<file path="config.mk">
export PLATFORM = asap7
export DESIGN_NAME = chunked_subtractor
export DESIGN_NICKNAME = d
export VERILOG_FILES = /design/src/rtl/chunked_subtractor.sv
export SDC_FILE = /design/constraint.sdc
export NUM_CORES = 1
export LEC_CHECK = 0
export ABC_CLOCK_PERIOD_IN_PS = 770
export BUFFER_PORTS_ARGS = -buffer_cell BUFx2_ASAP7_75t_R
export CAP_MARGIN = 20
export CORE_ASPECT_RATIO = 1.4
export CORE_UTILIZATION = 40
export CORNER = BC
export CTS_BUF_LIST = BUFx4_ASAP7_75t_R BUFx8_ASAP7_75t_R
export DETAILED_ROUTE_END_ITERATION = 7
export PLACE_DENSITY = 0.61
export SYNTH_ARGS = -nofsm -noshare
export SYNTH_HDL_FRONTEND = slang
export SYNTH_SLANG_ARGS = --single-unit
</file>
<file path="constraint.sdc">
# times in ps, capacitances in fF
create_clock -name clk -period 770 [get_ports clk]
set_clock_uncertainty 20 [all_clocks]
set_input_delay 77 -clock clk [delete_from_list [all_inputs] [get_ports clk]]
set_output_delay 77 -clock clk [all_outputs]
set_load 5 [all_outputs]
</file>
<file path="src/rtl/chunked_subtractor.sv">
// Multi-cycle wide subtractor: A - B - borrow_in, one CHUNK_WIDTH slice per cycle.
// Optional signed overflow output when SUB_OVERFLOW_EN is defined.
module chunked_subtractor #(
  parameter int CHUNK_WIDTH = 8,
  parameter int NUM_CHUNKS  = 4,
  localparam int W = CHUNK_WIDTH * NUM_CHUNKS
) (
  input  logic         clk,
  input  logic         rst_n,
  input  logic         in_valid,
  output logic         in_ready,
  input  logic [W-1:0] op_a,
  input  logic [W-1:0] op_b,
  input  logic         borrow_in,
  output logic         out_valid,
  input  logic         out_ready,
  output logic [W-1:0] diff,
  output logic         borrow_out,
`ifdef SUB_OVERFLOW_EN
  output logic         overflow,
`endif
  output logic         zero
);

  localparam int KW = (NUM_CHUNKS > 1) ? $clog2(NUM_CHUNKS) : 1;
  localparam logic [KW-1:0] K_LAST = KW'(NUM_CHUNKS - 1);

  typedef enum logic [1:0] {
    IDLE = 2'd0,
    RUN  = 2'd1,
    DONE = 2'd2
  } state_t;

  state_t                 r_state;
  logic [W-1:0]           r_a;
  logic [W-1:0]           r_b;
  logic [W-1:0]           r_diff;
  logic [KW-1:0]          r_k;
  logic                   r_c;
  logic                   r_zacc;
  logic                   r_borrow;
  logic                   r_zero;
`ifdef SUB_OVERFLOW_EN
  logic                   r_ovf;
`endif

  logic [CHUNK_WIDTH-1:0] w_sa;
  logic [CHUNK_WIDTH-1:0] w_sb;
  logic [CHUNK_WIDTH-1:0] w_g;
  logic [CHUNK_WIDTH-1:0] w_p;
  logic [CHUNK_WIDTH-1:0] w_s;
  logic                   w_cy;
  logic                   w_sz;

  assign w_sa = r_a[r_k*CHUNK_WIDTH +: CHUNK_WIDTH];
  assign w_sb = ~r_b[r_k*CHUNK_WIDTH +: CHUNK_WIDTH];
  assign w_g  = w_sa & w_sb;
  assign w_p  = w_sa ^ w_sb;
  assign w_sz = (w_s == '0);

  // generate/propagate carry chain across the slice
  always_comb begin
    w_cy = r_c;
    w_s  = '0;
    for (int i = 0; i < CHUNK_WIDTH; i++) begin
      w_s[i] = w_p[i] ^ w_cy;
      w_cy   = w_g[i] | (w_p[i] & w_cy);
    end
  end

  always_ff @(posedge clk or negedge rst_n) begin
    if (!rst_n) begin
      r_state  <= IDLE;
      r_a      <= '0;
      r_b      <= '0;
      r_diff   <= '0;
      r_k      <= '0;
      r_c      <= 1'b0;
      r_zacc   <= 1'b0;
      r_borrow <= 1'b0;
      r_zero   <= 1'b0;
`ifdef SUB_OVERFLOW_EN
      r_ovf    <= 1'b0;
`endif
    end else begin
      unique case (r_state)
        IDLE: begin
          if (in_valid) begin
            r_a     <= op_a;
            r_b     <= op_b;
            r_c     <= ~borrow_in;
            r_k     <= '0;
            r_zacc  <= 1'b1;
            r_state <= RUN;
          end
        end
        RUN: begin
          r_diff[r_k*CHUNK_WIDTH +: CHUNK_WIDTH] <= w_s;
          r_c    <= w_cy;
          r_zacc <= r_zacc & w_sz;
          r_k    <= r_k + 1'b1;
          if (r_k == K_LAST) begin
            r_borrow <= ~w_cy;
            r_zero   <= r_zacc & w_sz;
`ifdef SUB_OVERFLOW_EN
            r_ovf    <= (r_a[W-1] != r_b[W-1]) &
                        (w_s[CHUNK_WIDTH-1] != r_a[W-1]);
`endif
            r_state  <= DONE;
          end
        end
        DONE: begin
          if (out_ready) r_state <= IDLE;
        end
        default: r_state <= IDLE;
      endcase
    end
  end

  assign in_ready   = (r_state == IDLE);
  assign out_valid  = (r_state == DONE);
  assign diff       = r_diff;
  assign borrow_out = r_borrow;
  assign zero       = r_zero;
`ifdef SUB_OVERFLOW_EN
  assign overflow   = r_ovf;
`endif

endmodule

</file>
==> flow_summary_export.csv, run 1 <==
group,metric,value,unit
routing,wl_per_cell,1.844,µm
sta,relSlewSlack,-12.62,%
routing,routed_wl,1516,µm
floorplan,core,187.2,µm²
cts,post_cts_resized,0,
sta,period_needed,593.5,ps
worst_setup_path,path_max_fanout,30,
floorplan,design.die.area,249.2,µm²
cts,cts-root-buf,"BUFx4",
worst_setup_path,cp_top_family,"adder cells",
worst_setup_path,critPathMostFrequentCell,"FAx1",
global_route,grt_max_degree,129,
synthesis,async_reset_ff_share,100.0,%
place,gp_congestion,0.5501,
routing,drtIter0Drc,149,
synthesis,synth_cell_types,31,
cts,cts_hold_buf,0,
floorplan,rows,60,
pwr,p_leak,0.03997,µW
sta,finalSetupTns,0,ps
worst_setup_path,path_cells,"INVx3, AO21x1, OR2x2, OA21x2, FAx1, FAx1, INVx1, FAx1, INVx1, FAx1, INVx1, FAx1, INVx1, FAx1, INVx1, FAx1, INVx1, FAx1, OR4x1, OR3x1, OAI21x1",
synthesis,synth_ff_type,"DFFASRHQNx1",
worst_setup_path,worstSetupStartpoint,"r_k[1]",
routing,drcViolationCount,0,
outcome,status,"finished with violations",
worst_setup_path,worst_r2r_endpoint,"zero",
final_layout,fill_cells,1026,
worst_setup_path,r2r_cells,21,
final_layout,drive_gt1_share,30.20,%
cts,post-cts-setup-buffers,0,
worst_setup_path,max_stage_delay,106,ps
sta,rsz0062_at_grt,"false",
sta,fmax,1685,MHz
global_route,grt_pass1_wl,2446,µm
cts,clk_pin_slew,23,ps
floorplan,fp.dieH,18.28,µm
cts,cts_max_level,3,
worst_setup_path,end_kind,"flop",
worst_setup_path,timing.rr.start,"r_k[1]",
worst_setup_path,ff2ff_setup_slack,177,ps
synthesis,synth_cells,510,
cts,cts_tree,"done",
worst_setup_path,cp.required,786,ps
worst_setup_path,cp_slowest_cell,"DFFASRHQNx1",
floorplan,initial_utilization,40.46,%
worst_setup_path,critPathArrivalTime,609,ps
pwr,ir_worst_vdd,3928,µV
sta,setup_viol,0,
routing,firstDrtPassIters,3,
job,drv_cap,0,
synthesis,yosysWarningCount,1,
place,pre_cts_slack,182.7,ps
worst_setup_path,crit_type,"flop to flop",
global_route,grt_use_total,7.681,%
synthesis,ys_ff_latch,104,
sta,setup_ws,176.5,ps
sta,worst_hold_slack,16.58,ps
routing,vias,4883,
global_route,grt_pass1_vias,4857,
sta,final-hold-violation-count,0,
global_route,overflow,0,
outcome,violations,"max-slew violations",
worst_setup_path,cp-start-kind,"flop",
cts,clk_latency,50,ps
pwr,power_density,14770,nW/µm²
final_layout,layout.nets,774,
synthesis,syn_avg_cell_area,0.1485,µm²
cts,numClockSinks,104,
place,place_hpwl,1156,µm
worst_setup_path,crit_path_end,"zero",
synthesis,synth.cell_area,75.74,µm²
hold_path,hp-class,"input port to flop",
worst_setup_path,critPathBufInv,7,
synthesis,ys_seq_area_share,52.05,%
floorplan,dieWidth,13.63,µm
final_layout,area_growth,18.17,%
sta,slew_viol_final,67,
cts,numCtsBuffers,9,
cts,clockBufferDepth,2,
routing,via_per_inst,5.940,
sta,worstMarginPinSlew,360.4,ps
worst_setup_path,crit_cells,21,
place,portBuffers,104,
floorplan,io_pins,105,
final_layout,antennaDiodeCount,0,
routing,ant_nets,0,
sta,post-route-period-util,77.07,%
-- logic make-up (layout without fill, tap and decap cells) --
| kind of cell | count (synthesis) | count (layout) | share of synthesized area, % |
|---|---|---|---|
| AOI/OAI and AO/OA | 154 | 154 | 19.29 |
| and+or+nand+nor | 154 | 154 | 18.02 |
| DFF | 104 | 104 | 52.05 |
| buffers and inverters | 89 | 178 | 8.431 |
| adders and majority gates | 8 | 8 | 2.156 |
| other | 1 | 104 | 0.05775 |
-- routing by layer --
layer  share of wire, %  wire (µm)  vias up  global-route usage, %
M4                  7.1        108       71                  2.534
M1                    -          -     1880                      -
M3                   50        761      241                  15.32
M2                   38        572     2691                  16.98
M7                    0          0        -                      0
M6                    0          0        0                      0
M5                  4.9         74        0                  3.050
-- worst register-to-register path, stage delays in order (launching register included) --
cell and delay [ps]:
DFFASRHQNx1 106, INVx3 62, AO21x1 23, OR2x2 13
OA21x2 17, FAx1 19, FAx1 20, INVx1 12
FAx1 17, INVx1 13, FAx1 17, INVx1 12
FAx1 17, INVx1 12, FAx1 17, INVx1 12
FAx1 17, INVx1 13, FAx1 68, OR4x1 42
OR3x1 25, OAI21x1 6
-- state kept, by name (all words and copies together), names as in the netlist --
register and flops:
zero 1, r_c 1, borrow_out 1, diff 32
r_a 32, r_state 2, r_zacc 1, r_k 2
r_b 32
-- synth_stat cells, types with 10 or more instances --
| cell | instances | area share, % |
|---|---|---|
| BUFx6f | 13 | 2.5 |
| AO21x1 | 105 | 12 |
| AND2x2 | 27 | 3.1 |
| NAND2x1 | 21 | 2.4 |
| NOR2x1 | 78 | 9.0 |
| DFFASRHQNx1 | 104 | 52 |
| INVx1 | 51 | 2.9 |
| OR2x2 | 17 | 2.0 |
| OA21x2 | 20 | 2.7 |
| OAI21x1 | 10 | 1.5 |
-- cell usage in the layout, fill, tap and decap left out, types with 4 or more instances in the layout --
cell / instances
OR2x2: 17
OA211x2: 8
FAx1: 8
BUFx4: 13
AND2x2: 27
OA21x2: 20
NOR2x1: 78
NAND2x1: 21
BUFx2: 104
AO21x2: 7
AO21x1: 105
TIEHIx1: 104
INVx1: 51
INVx4: 4
OAI21x1: 10
DFFASRHQNx1: 104
-- power by group --
group          switching, µW  total (µW)  leakage [µW]  internal, µW
clock                   64.7         112       0.00127          47.7
sequential              94.5         445        0.0120           350
combinational            407         765        0.0267           358
-- cell type report --
type	instances	area (µm²)	area share, %
Tie cell	104	4.549	5.082
Timing Repair Buffer	106	7.757	8.666
Sequential cell	104	39.42	44.05
Clock buffer	14	1.502	1.678
Multi-Input combinational cell	316	30.01	33.52
Clock inverter	2	0.1750	0.1955
Inverter	56	2.595	2.899
Tap cell	120	3.499	3.909
-- worst min-delay path by stage --
stage	from	endpoint	slack (ps)	cells past startpoint
after floorplan	zero	zero	17	1
after global placement	r_zacc	r_zacc	20	1
after detailed placement	r_zacc	r_zacc	21	1
after CTS	op_b[29]	r_b[29]	16	2
after global routing	op_a[10]	r_a[10]	13	2
final	op_a[10]	r_a[10]	17	2
-- metrics by stage --
stage	utilization (%)	instances	cell area (µm²)	total power [µW]
2_1_floorplan	-	613	80.25	1117
3_3_place_gp	46.92	806	87.83	1211
3_5_place_dp	46.92	806	87.83	1218
4_1_cts	47.81	822	89.51	1328
5_1_grt	47.81	822	89.51	1372
6_report	47.81	822	89.51	1322
(Power assumes the default switching activity.)
==> inputs of run 2 (changes only) <==
--- a/config.mk
+++ b/config.mk
@@ -5,7 +5,7 @@
 export SDC_FILE = /design/constraint.sdc
 export NUM_CORES = 1
 export LEC_CHECK = 0
-export ABC_CLOCK_PERIOD_IN_PS = 770
+export ABC_CLOCK_PERIOD_IN_PS = 490
 export BUFFER_PORTS_ARGS = -buffer_cell BUFx2_ASAP7_75t_R
 export CAP_MARGIN = 20
 export CORE_ASPECT_RATIO = 1.4
@@ -13,7 +13,7 @@
 export CORNER = BC
 export CTS_BUF_LIST = BUFx4_ASAP7_75t_R BUFx8_ASAP7_75t_R
 export DETAILED_ROUTE_END_ITERATION = 7
-export PLACE_DENSITY = 0.61
+export PLACE_DENSITY = 0.63
 export SYNTH_ARGS = -nofsm -noshare
 export SYNTH_HDL_FRONTEND = slang
 export SYNTH_SLANG_ARGS = --single-unit
==> constraint.sdc (replaced) <==
# times in ps, capacitances in fF
create_clock -name clk -period 490 [get_ports clk]
set_clock_uncertainty 20 [all_clocks]
set_input_delay 49 -clock clk [delete_from_list [all_inputs] [get_ports clk]]
set_output_delay 49 -clock clk [all_outputs]
set_load 5 [all_outputs]
==> run 2 against run 1 <==
  * The run now ends clean
  * Wire length fell by 0.53%
  * Largest cell class unchanged
  * Fmax rose by 29%
  * Register-to-register slack got worse by 150 ps
  * Combinational power rose by 76%
==> flow_summary_export.csv, run 2 (same netlist as run 1, synthesis figures left out) <==
group,metric,value,unit
floorplan,dieWidth,13.63,µm
routing,drcViolationCount,0,
place,placed_cells,817,
final_layout,antennaDiodeCount,0,
global_route,grt_max_degree,129,
worst_setup_path,path_max_fanout,19,
final_layout,layout.nets,881,
floorplan,initial_utilization,40.46,%
worst_setup_path,ff2ff_setup_slack,29,ps
sta,relSlewSlack,8.549,%
routing,wl_m3,784,µm
place,postPlaceCellArea,88.85,µm²
final_layout,final_cell_mix,"BUFx2, AO21x1, DFFASRHQNx1, TIEHIx1, NOR2x1",
cts,post_cts_resized,0,
cts,numCtsBuffers,9,
floorplan,io_pins,105,
final_layout,final_cell_count_no_fill,928,
routing,via_per_inst,5.639,
routing,dr_wl_m4,96,µm
sta,fmax,2168,MHz
sta,worstMarginPinSlew,292.6,ps
floorplan,design.die.area,249.2,µm²
sta,post-route-period-util,94.15,%
floorplan,rows,60,
routing,ant_nets,0,
cts,clockBufferDepth,2,
sta,final-hold-violation-count,0,
sta,setup_viol,0,
worst_setup_path,end_kind,"flop",
final_layout,drive_gt1_share,39.36,%
place,place_hpwl,1107,µm
sta,worst_hold_slack,1.398,ps
sta,finalSetupTns,0,ps
place,pre_cts_slack,7.003,ps
routing,vias,5233,
sta,rsz0062_at_grt,"false",
routing,top_layer,"M5",
worst_setup_path,cp.required,505,ps
pwr,p_leak,0.04529,µW
worst_setup_path,worstSetupStartpoint,"r_k[1]",
routing,firstDrtPassIters,4,
routing,routed_wl,1508,µm
worst_setup_path,crit_type,"flop to flop",
final_layout,layout_commonest_cell,"BUFx2",
pwr,power_density,22400,nW/µm²
job,drv_cap,0,
final_layout,fill_cells,999,
worst_setup_path,worst_r2r_endpoint,"zero",
routing,drtIter0Drc,159,
cts,cts_tree,"done",
global_route,grt_pass1_wl,2415,µm
place,portBuffers,104,
sta,slew_viol_final,0,
final_layout,area_growth,28.91,%
sta,period_needed,461.3,ps
final_layout,regArea,39.42,µm²
pwr,ir_worst_vdd,7437,µV
cts,numClockSinks,104,
place,gp_congestion,0.5543,
worst_setup_path,critPathArrivalTime,477,ps
cts,cts_max_level,3,
sta,setup_ws,28.69,ps
global_route,grt_pass1_vias,5083,
final_layout,fin_area,97.64,µm²
cts,clk_latency,49,ps
cts,cts-root-buf,"BUFx4",
hold_path,hp-class,"input port to async pin",
final_layout,multi_input_area,30.01,µm²
global_route,overflow,0,
floorplan,fp.dieH,18.28,µm
worst_setup_path,cp-start-kind,"flop",
global_route,grt_use_total,7.502,%
floorplan,core,187.2,µm²
routing,wl_per_cell,1.625,µm
cts,clk_pin_slew,21,ps
routing,wl_m2,565,µm
outcome,status,"finished clean",
worst_setup_path,r2r_cells,22,
worst_setup_path,timing.rr.start,"r_k[1]",
-- run 2: worst max path at each step --
stage	end	slack, ps	cells past startpoint
final	zero	29	22
after global routing	zero	15	22
after CTS	zero	4	21
after detailed placement	zero	7	21
after global placement	zero	14	21
after floorplan	zero	0.04	23
-- run 2: critical path, cell delays in order (launching register included) --
cell         delay, ps
DFFASRHQNx1         44
BUFx6f              18
INVx3               18
AO21x1              15
OR2x2               13
OA21x2              17
FAx1                18
FAx1                20
INVx1               12
FAx1                16
INVx1               14
FAx1                17
INVx1               12
FAx1                17
INVx1               12
FAx1                17
INVx1               12
FAx1                17
INVx1               13
FAx1                41
OR4x1               32
OR3x1               24
OAI21x1              6
-- run 2: metrics by stage --
| step | utilization [%] | power, µW |
|---|---|---|
| global route | 52.16 | 2274 |
| floorplan | - | 1755 |
| detailed placement | 47.46 | 2024 |
| finish | 52.16 | 2187 |
| CTS | 50.89 | 2195 |
| global placement | 47.46 | 2013 |
-- run 2: report_power, final --
group          internal (µW)  leakage, µW  switching (µW)
registers                551       0.0120             125
clock network           61.8      0.00108             101
logic                    656       0.0322             691
-- run 2: per-layer routing --
layer	vias to the layer above	GRT usage, %
M1	2094	-
M7	-	0
M2	2849	16.53
M6	0	0
M4	56	2.125
M3	234	15.46
M5	0	2.709
-- run 2: final cells by class --
class	instances	share of cell area, %
multi-input cells	316	30.73
flip-flops and latches	104	40.38
repair buffers	213	16.50
tie cells	104	4.659
clock inverters	3	0.2389
clock buffers	12	1.254
well taps	120	3.584
inverters	56	2.658
-- run 2: timing repair --
| action | CTS | global route |
|---|---|---|
| setup endpoints to repair | 0 | 2 |
| hold buffers | 68 | 25 |
| setup buffers | 0 | 2 |
| hold endpoints to repair | 66 | 27 |
==> inputs of run 3 (changes only) <==
--- a/config.mk
+++ b/config.mk
@@ -5,7 +5,7 @@
 export SDC_FILE = /design/constraint.sdc
 export NUM_CORES = 1
 export LEC_CHECK = 0
-export ABC_CLOCK_PERIOD_IN_PS = 490
+export ABC_CLOCK_PERIOD_IN_PS = 380
 export BUFFER_PORTS_ARGS = -buffer_cell BUFx2_ASAP7_75t_R
 export CAP_MARGIN = 20
 export CORE_ASPECT_RATIO = 1.4
==> constraint.sdc (replaced) <==
# times in ps, capacitances in fF
create_clock -name clk -period 380 [get_ports clk]
set_clock_uncertainty 20 [all_clocks]
set_input_delay 38 -clock clk [delete_from_list [all_inputs] [get_ports clk]]
set_output_delay 38 -clock clk [all_outputs]
set_load 5 [all_outputs]
==> run 3 against run 2 <==
  * The flow now finishes with violations (negative setup slack)
  * Wire length up 4.6%
  * Cell area up 6.7%
  * Register-to-register slack worse by 110 ps
  * Critical endpoint unchanged
  * Global-route usage up 0.42 points
  * Largest cell class unchanged
==> flow_summary_export.csv, run 3 (same netlist as run 1, synthesis figures left out) <==
group,metric,value,unit
pwr,ir_worst_vdd,9454,µV
worst_setup_path,path_cells,"BUFx6f, AND2x4, AO21x1, OR2x2, OA21x2, FAx1, FAx1, INVx1, FAx1, INVx1, FAx1, INVx1, FAx1, INVx1, FAx1, INVx1, FAx1, INVx1, FAx1, OR4x1, OR3x1, OAI21x1",
worst_setup_path,critPathMostFrequentCell,"FAx1",
final_layout,area_growth,37.57,%
hold_path,hp-class,"input port to flop",
sta,setup_viol,12,
floorplan,initial_utilization,40.46,%
cts,clk_pin_slew,22,ps
pwr,switching_share,41.07,%
routing,wl_per_cell,1.565,µm
pwr,seqPwrFrac,29.1,%
sta,worstMarginPinSlew,142.0,ps
worst_setup_path,path_max_fanout,6,
sta,relSlewSlack,55.64,%
worst_setup_path,cp.required,394,ps
global_route,grt_max_degree,60,
worst_setup_path,cp-start-kind,"flop",
final_layout,antennaDiodeCount,0,
routing,drcViolationCount,0,
cts,numClockSinks,104,
worst_setup_path,end_kind,"flop",
routing,dr_wl_m4,123,µm
sta,final-hold-violation-count,0,
cts,cts_tree,"done",
hold_path,hold_start,"op_a[24]",
cts,clockBufferDepth,2,
routing,ant_nets,0,
final_layout,fin_util,55.66,%
final_layout,final_cell_count_no_fill,1008,
cts,cts_max_level,3,
worst_setup_path,cp_slowest_cell,"DFFASRHQNx1",
cts,numCtsBuffers,9,
place,placed_cells,852,
routing,wl_m2,567,µm
routing,wl_m3,820,µm
pwr,pwr-share-clk,7.5,%
floorplan,io_pins,105,
outcome,violations,"negative setup slack",
final_layout,fill_cells,1018,
global_route,grt_pass1_wl,2557,µm
pwr,internal-power,1762,µW
pwr,p_leak,0.05004,µW
final_layout,layout.nets,961,
sta,finalSetupTns,-489.4,ps
routing,vias,5613,
global_route,grt_pass1_vias,5489,
outcome,status,"finished with violations",
job,drv_cap,0,
worst_setup_path,max_stage_delay,47,ps
pwr,power,2990,µW
routing,routed_wl,1578,µm
cts,clk_latency,50,ps
place,place_hpwl,1182,µm
pwr,comb_power_share,63.4,%
global_route,overflow,0,
global_route,grt_use_total,7.920,%
worst_setup_path,critPathArrivalTime,475,ps
routing,firstDrtPassIters,3,
sta,rsz0062_at_grt,"true",
floorplan,fp.dieH,18.28,µm
floorplan,design.die.area,249.2,µm²
sta,fmax,2171,MHz
worst_setup_path,worstSetupStartpoint,"r_k[1]",
place,gp_congestion,0.5648,
sta,worst_hold_slack,2.183,ps
worst_setup_path,crit_type,"flop to flop",
final_layout,layout_commonest_cell,"BUFx2",
routing,via_per_inst,5.568,
floorplan,dieWidth,13.63,µm
final_layout,final_cell_mix,"BUFx2, AO21x1, DFFASRHQNx1, TIEHIx1, NOR2x1",
sta,post-route-period-util,121.2,%
pwr,net-switching-power,1228,µW
routing,drtIter0Drc,145,
floorplan,rows,60,
worst_setup_path,timing.rr.start,"r_k[1]",
final_layout,drive_gt1_share,44.93,%
sta,setup_ws,-80.63,ps
routing,top_layer,"M5",
sta,period_needed,460.6,ps
cts,cts-root-buf,"BUFx4",
place,portBuffers,104,
sta,slew_viol_final,0,
pwr,power_density,28690,nW/µm²
floorplan,core,187.2,µm²
==> run 3: routing by layer <==
| layer | track usage [%] | vias up |
|---|---|---|
| M7 | 0 | - |
| M6 | 0 | 0 |
| M5 | 2.823 | 0 |
| M4 | 2.256 | 58 |
| M3 | 16.66 | 250 |
| M2 | 17.04 | 3052 |
| M1 | - | 2253 |
==> run 3: cell type report <==
| type | count | area, µm² | share of cell area, % |
|---|---|---|---|
| multi-input combinational | 316 | 30.08 | 28.87 |
| sequential | 104 | 39.42 | 37.83 |
| tap | 120 | 3.499 | 3.358 |
| timing repair buffer | 293 | 22.38 | 21.48 |
| clock inverter | 3 | 0.1895 | 0.1819 |
| inverter | 56 | 2.639 | 2.533 |
| tie | 104 | 4.549 | 4.365 |
| clock buffer | 12 | 1.443 | 1.385 |
==> run 3: final timing paths <==
check / end / slack (ps) / cells past startpoint
min in group asynchronous: diff[3] / 7 / 3
worst max-delay path: zero / -81 / 22
max in group asynchronous: r_a[26] / 255 / 4
worst min register to register: zero / 20 / 1
worst max register to register: zero / -81 / 22
worst min-delay path: r_a[24] / 2 / 4
==> run 3: critical path: cells and delay by family (launching register included) <==
kind | cells | cell delay [ps]
adder cells (fa/ha/maj) | 8 | 164
buffers and inverters | 7 | 94
AND/OR/NAND/NOR | 4 | 85
flip-flops | 1 | 47
AO/OA/AOI/OAI | 3 | 34
==> run 3: what timing repair did <==
action	in CTS	in global routing
cloned	1	0
hold buffers	135	4
setup endpoints to repair	16	16
resized for setup	2	1
pin swaps	1	4
hold endpoints to repair	103	4
setup buffers	4	4
==> run 3: stage by stage <==
stage | setup WS (ps) | cell area [µm²]
global route | -95.61 | 104.2
floorplan | -95.35 | 80.88
detailed placement | -79.19 | 92.25
finish | -80.63 | 104.2
CTS | -77.89 | 104.1
global placement | -69.86 | 92.25
==> run 3: power by group through the flow <==
stage,registers [µW],clock network [µW],logic (µW)
2_1_floorplan,852,0,1440
3_3_place_gp,883,0,1840
3_5_place_dp,882,0,1860
4_1_cts,870,226,1940
5_1_grt,881,237,1980
6_report,869,224,1900
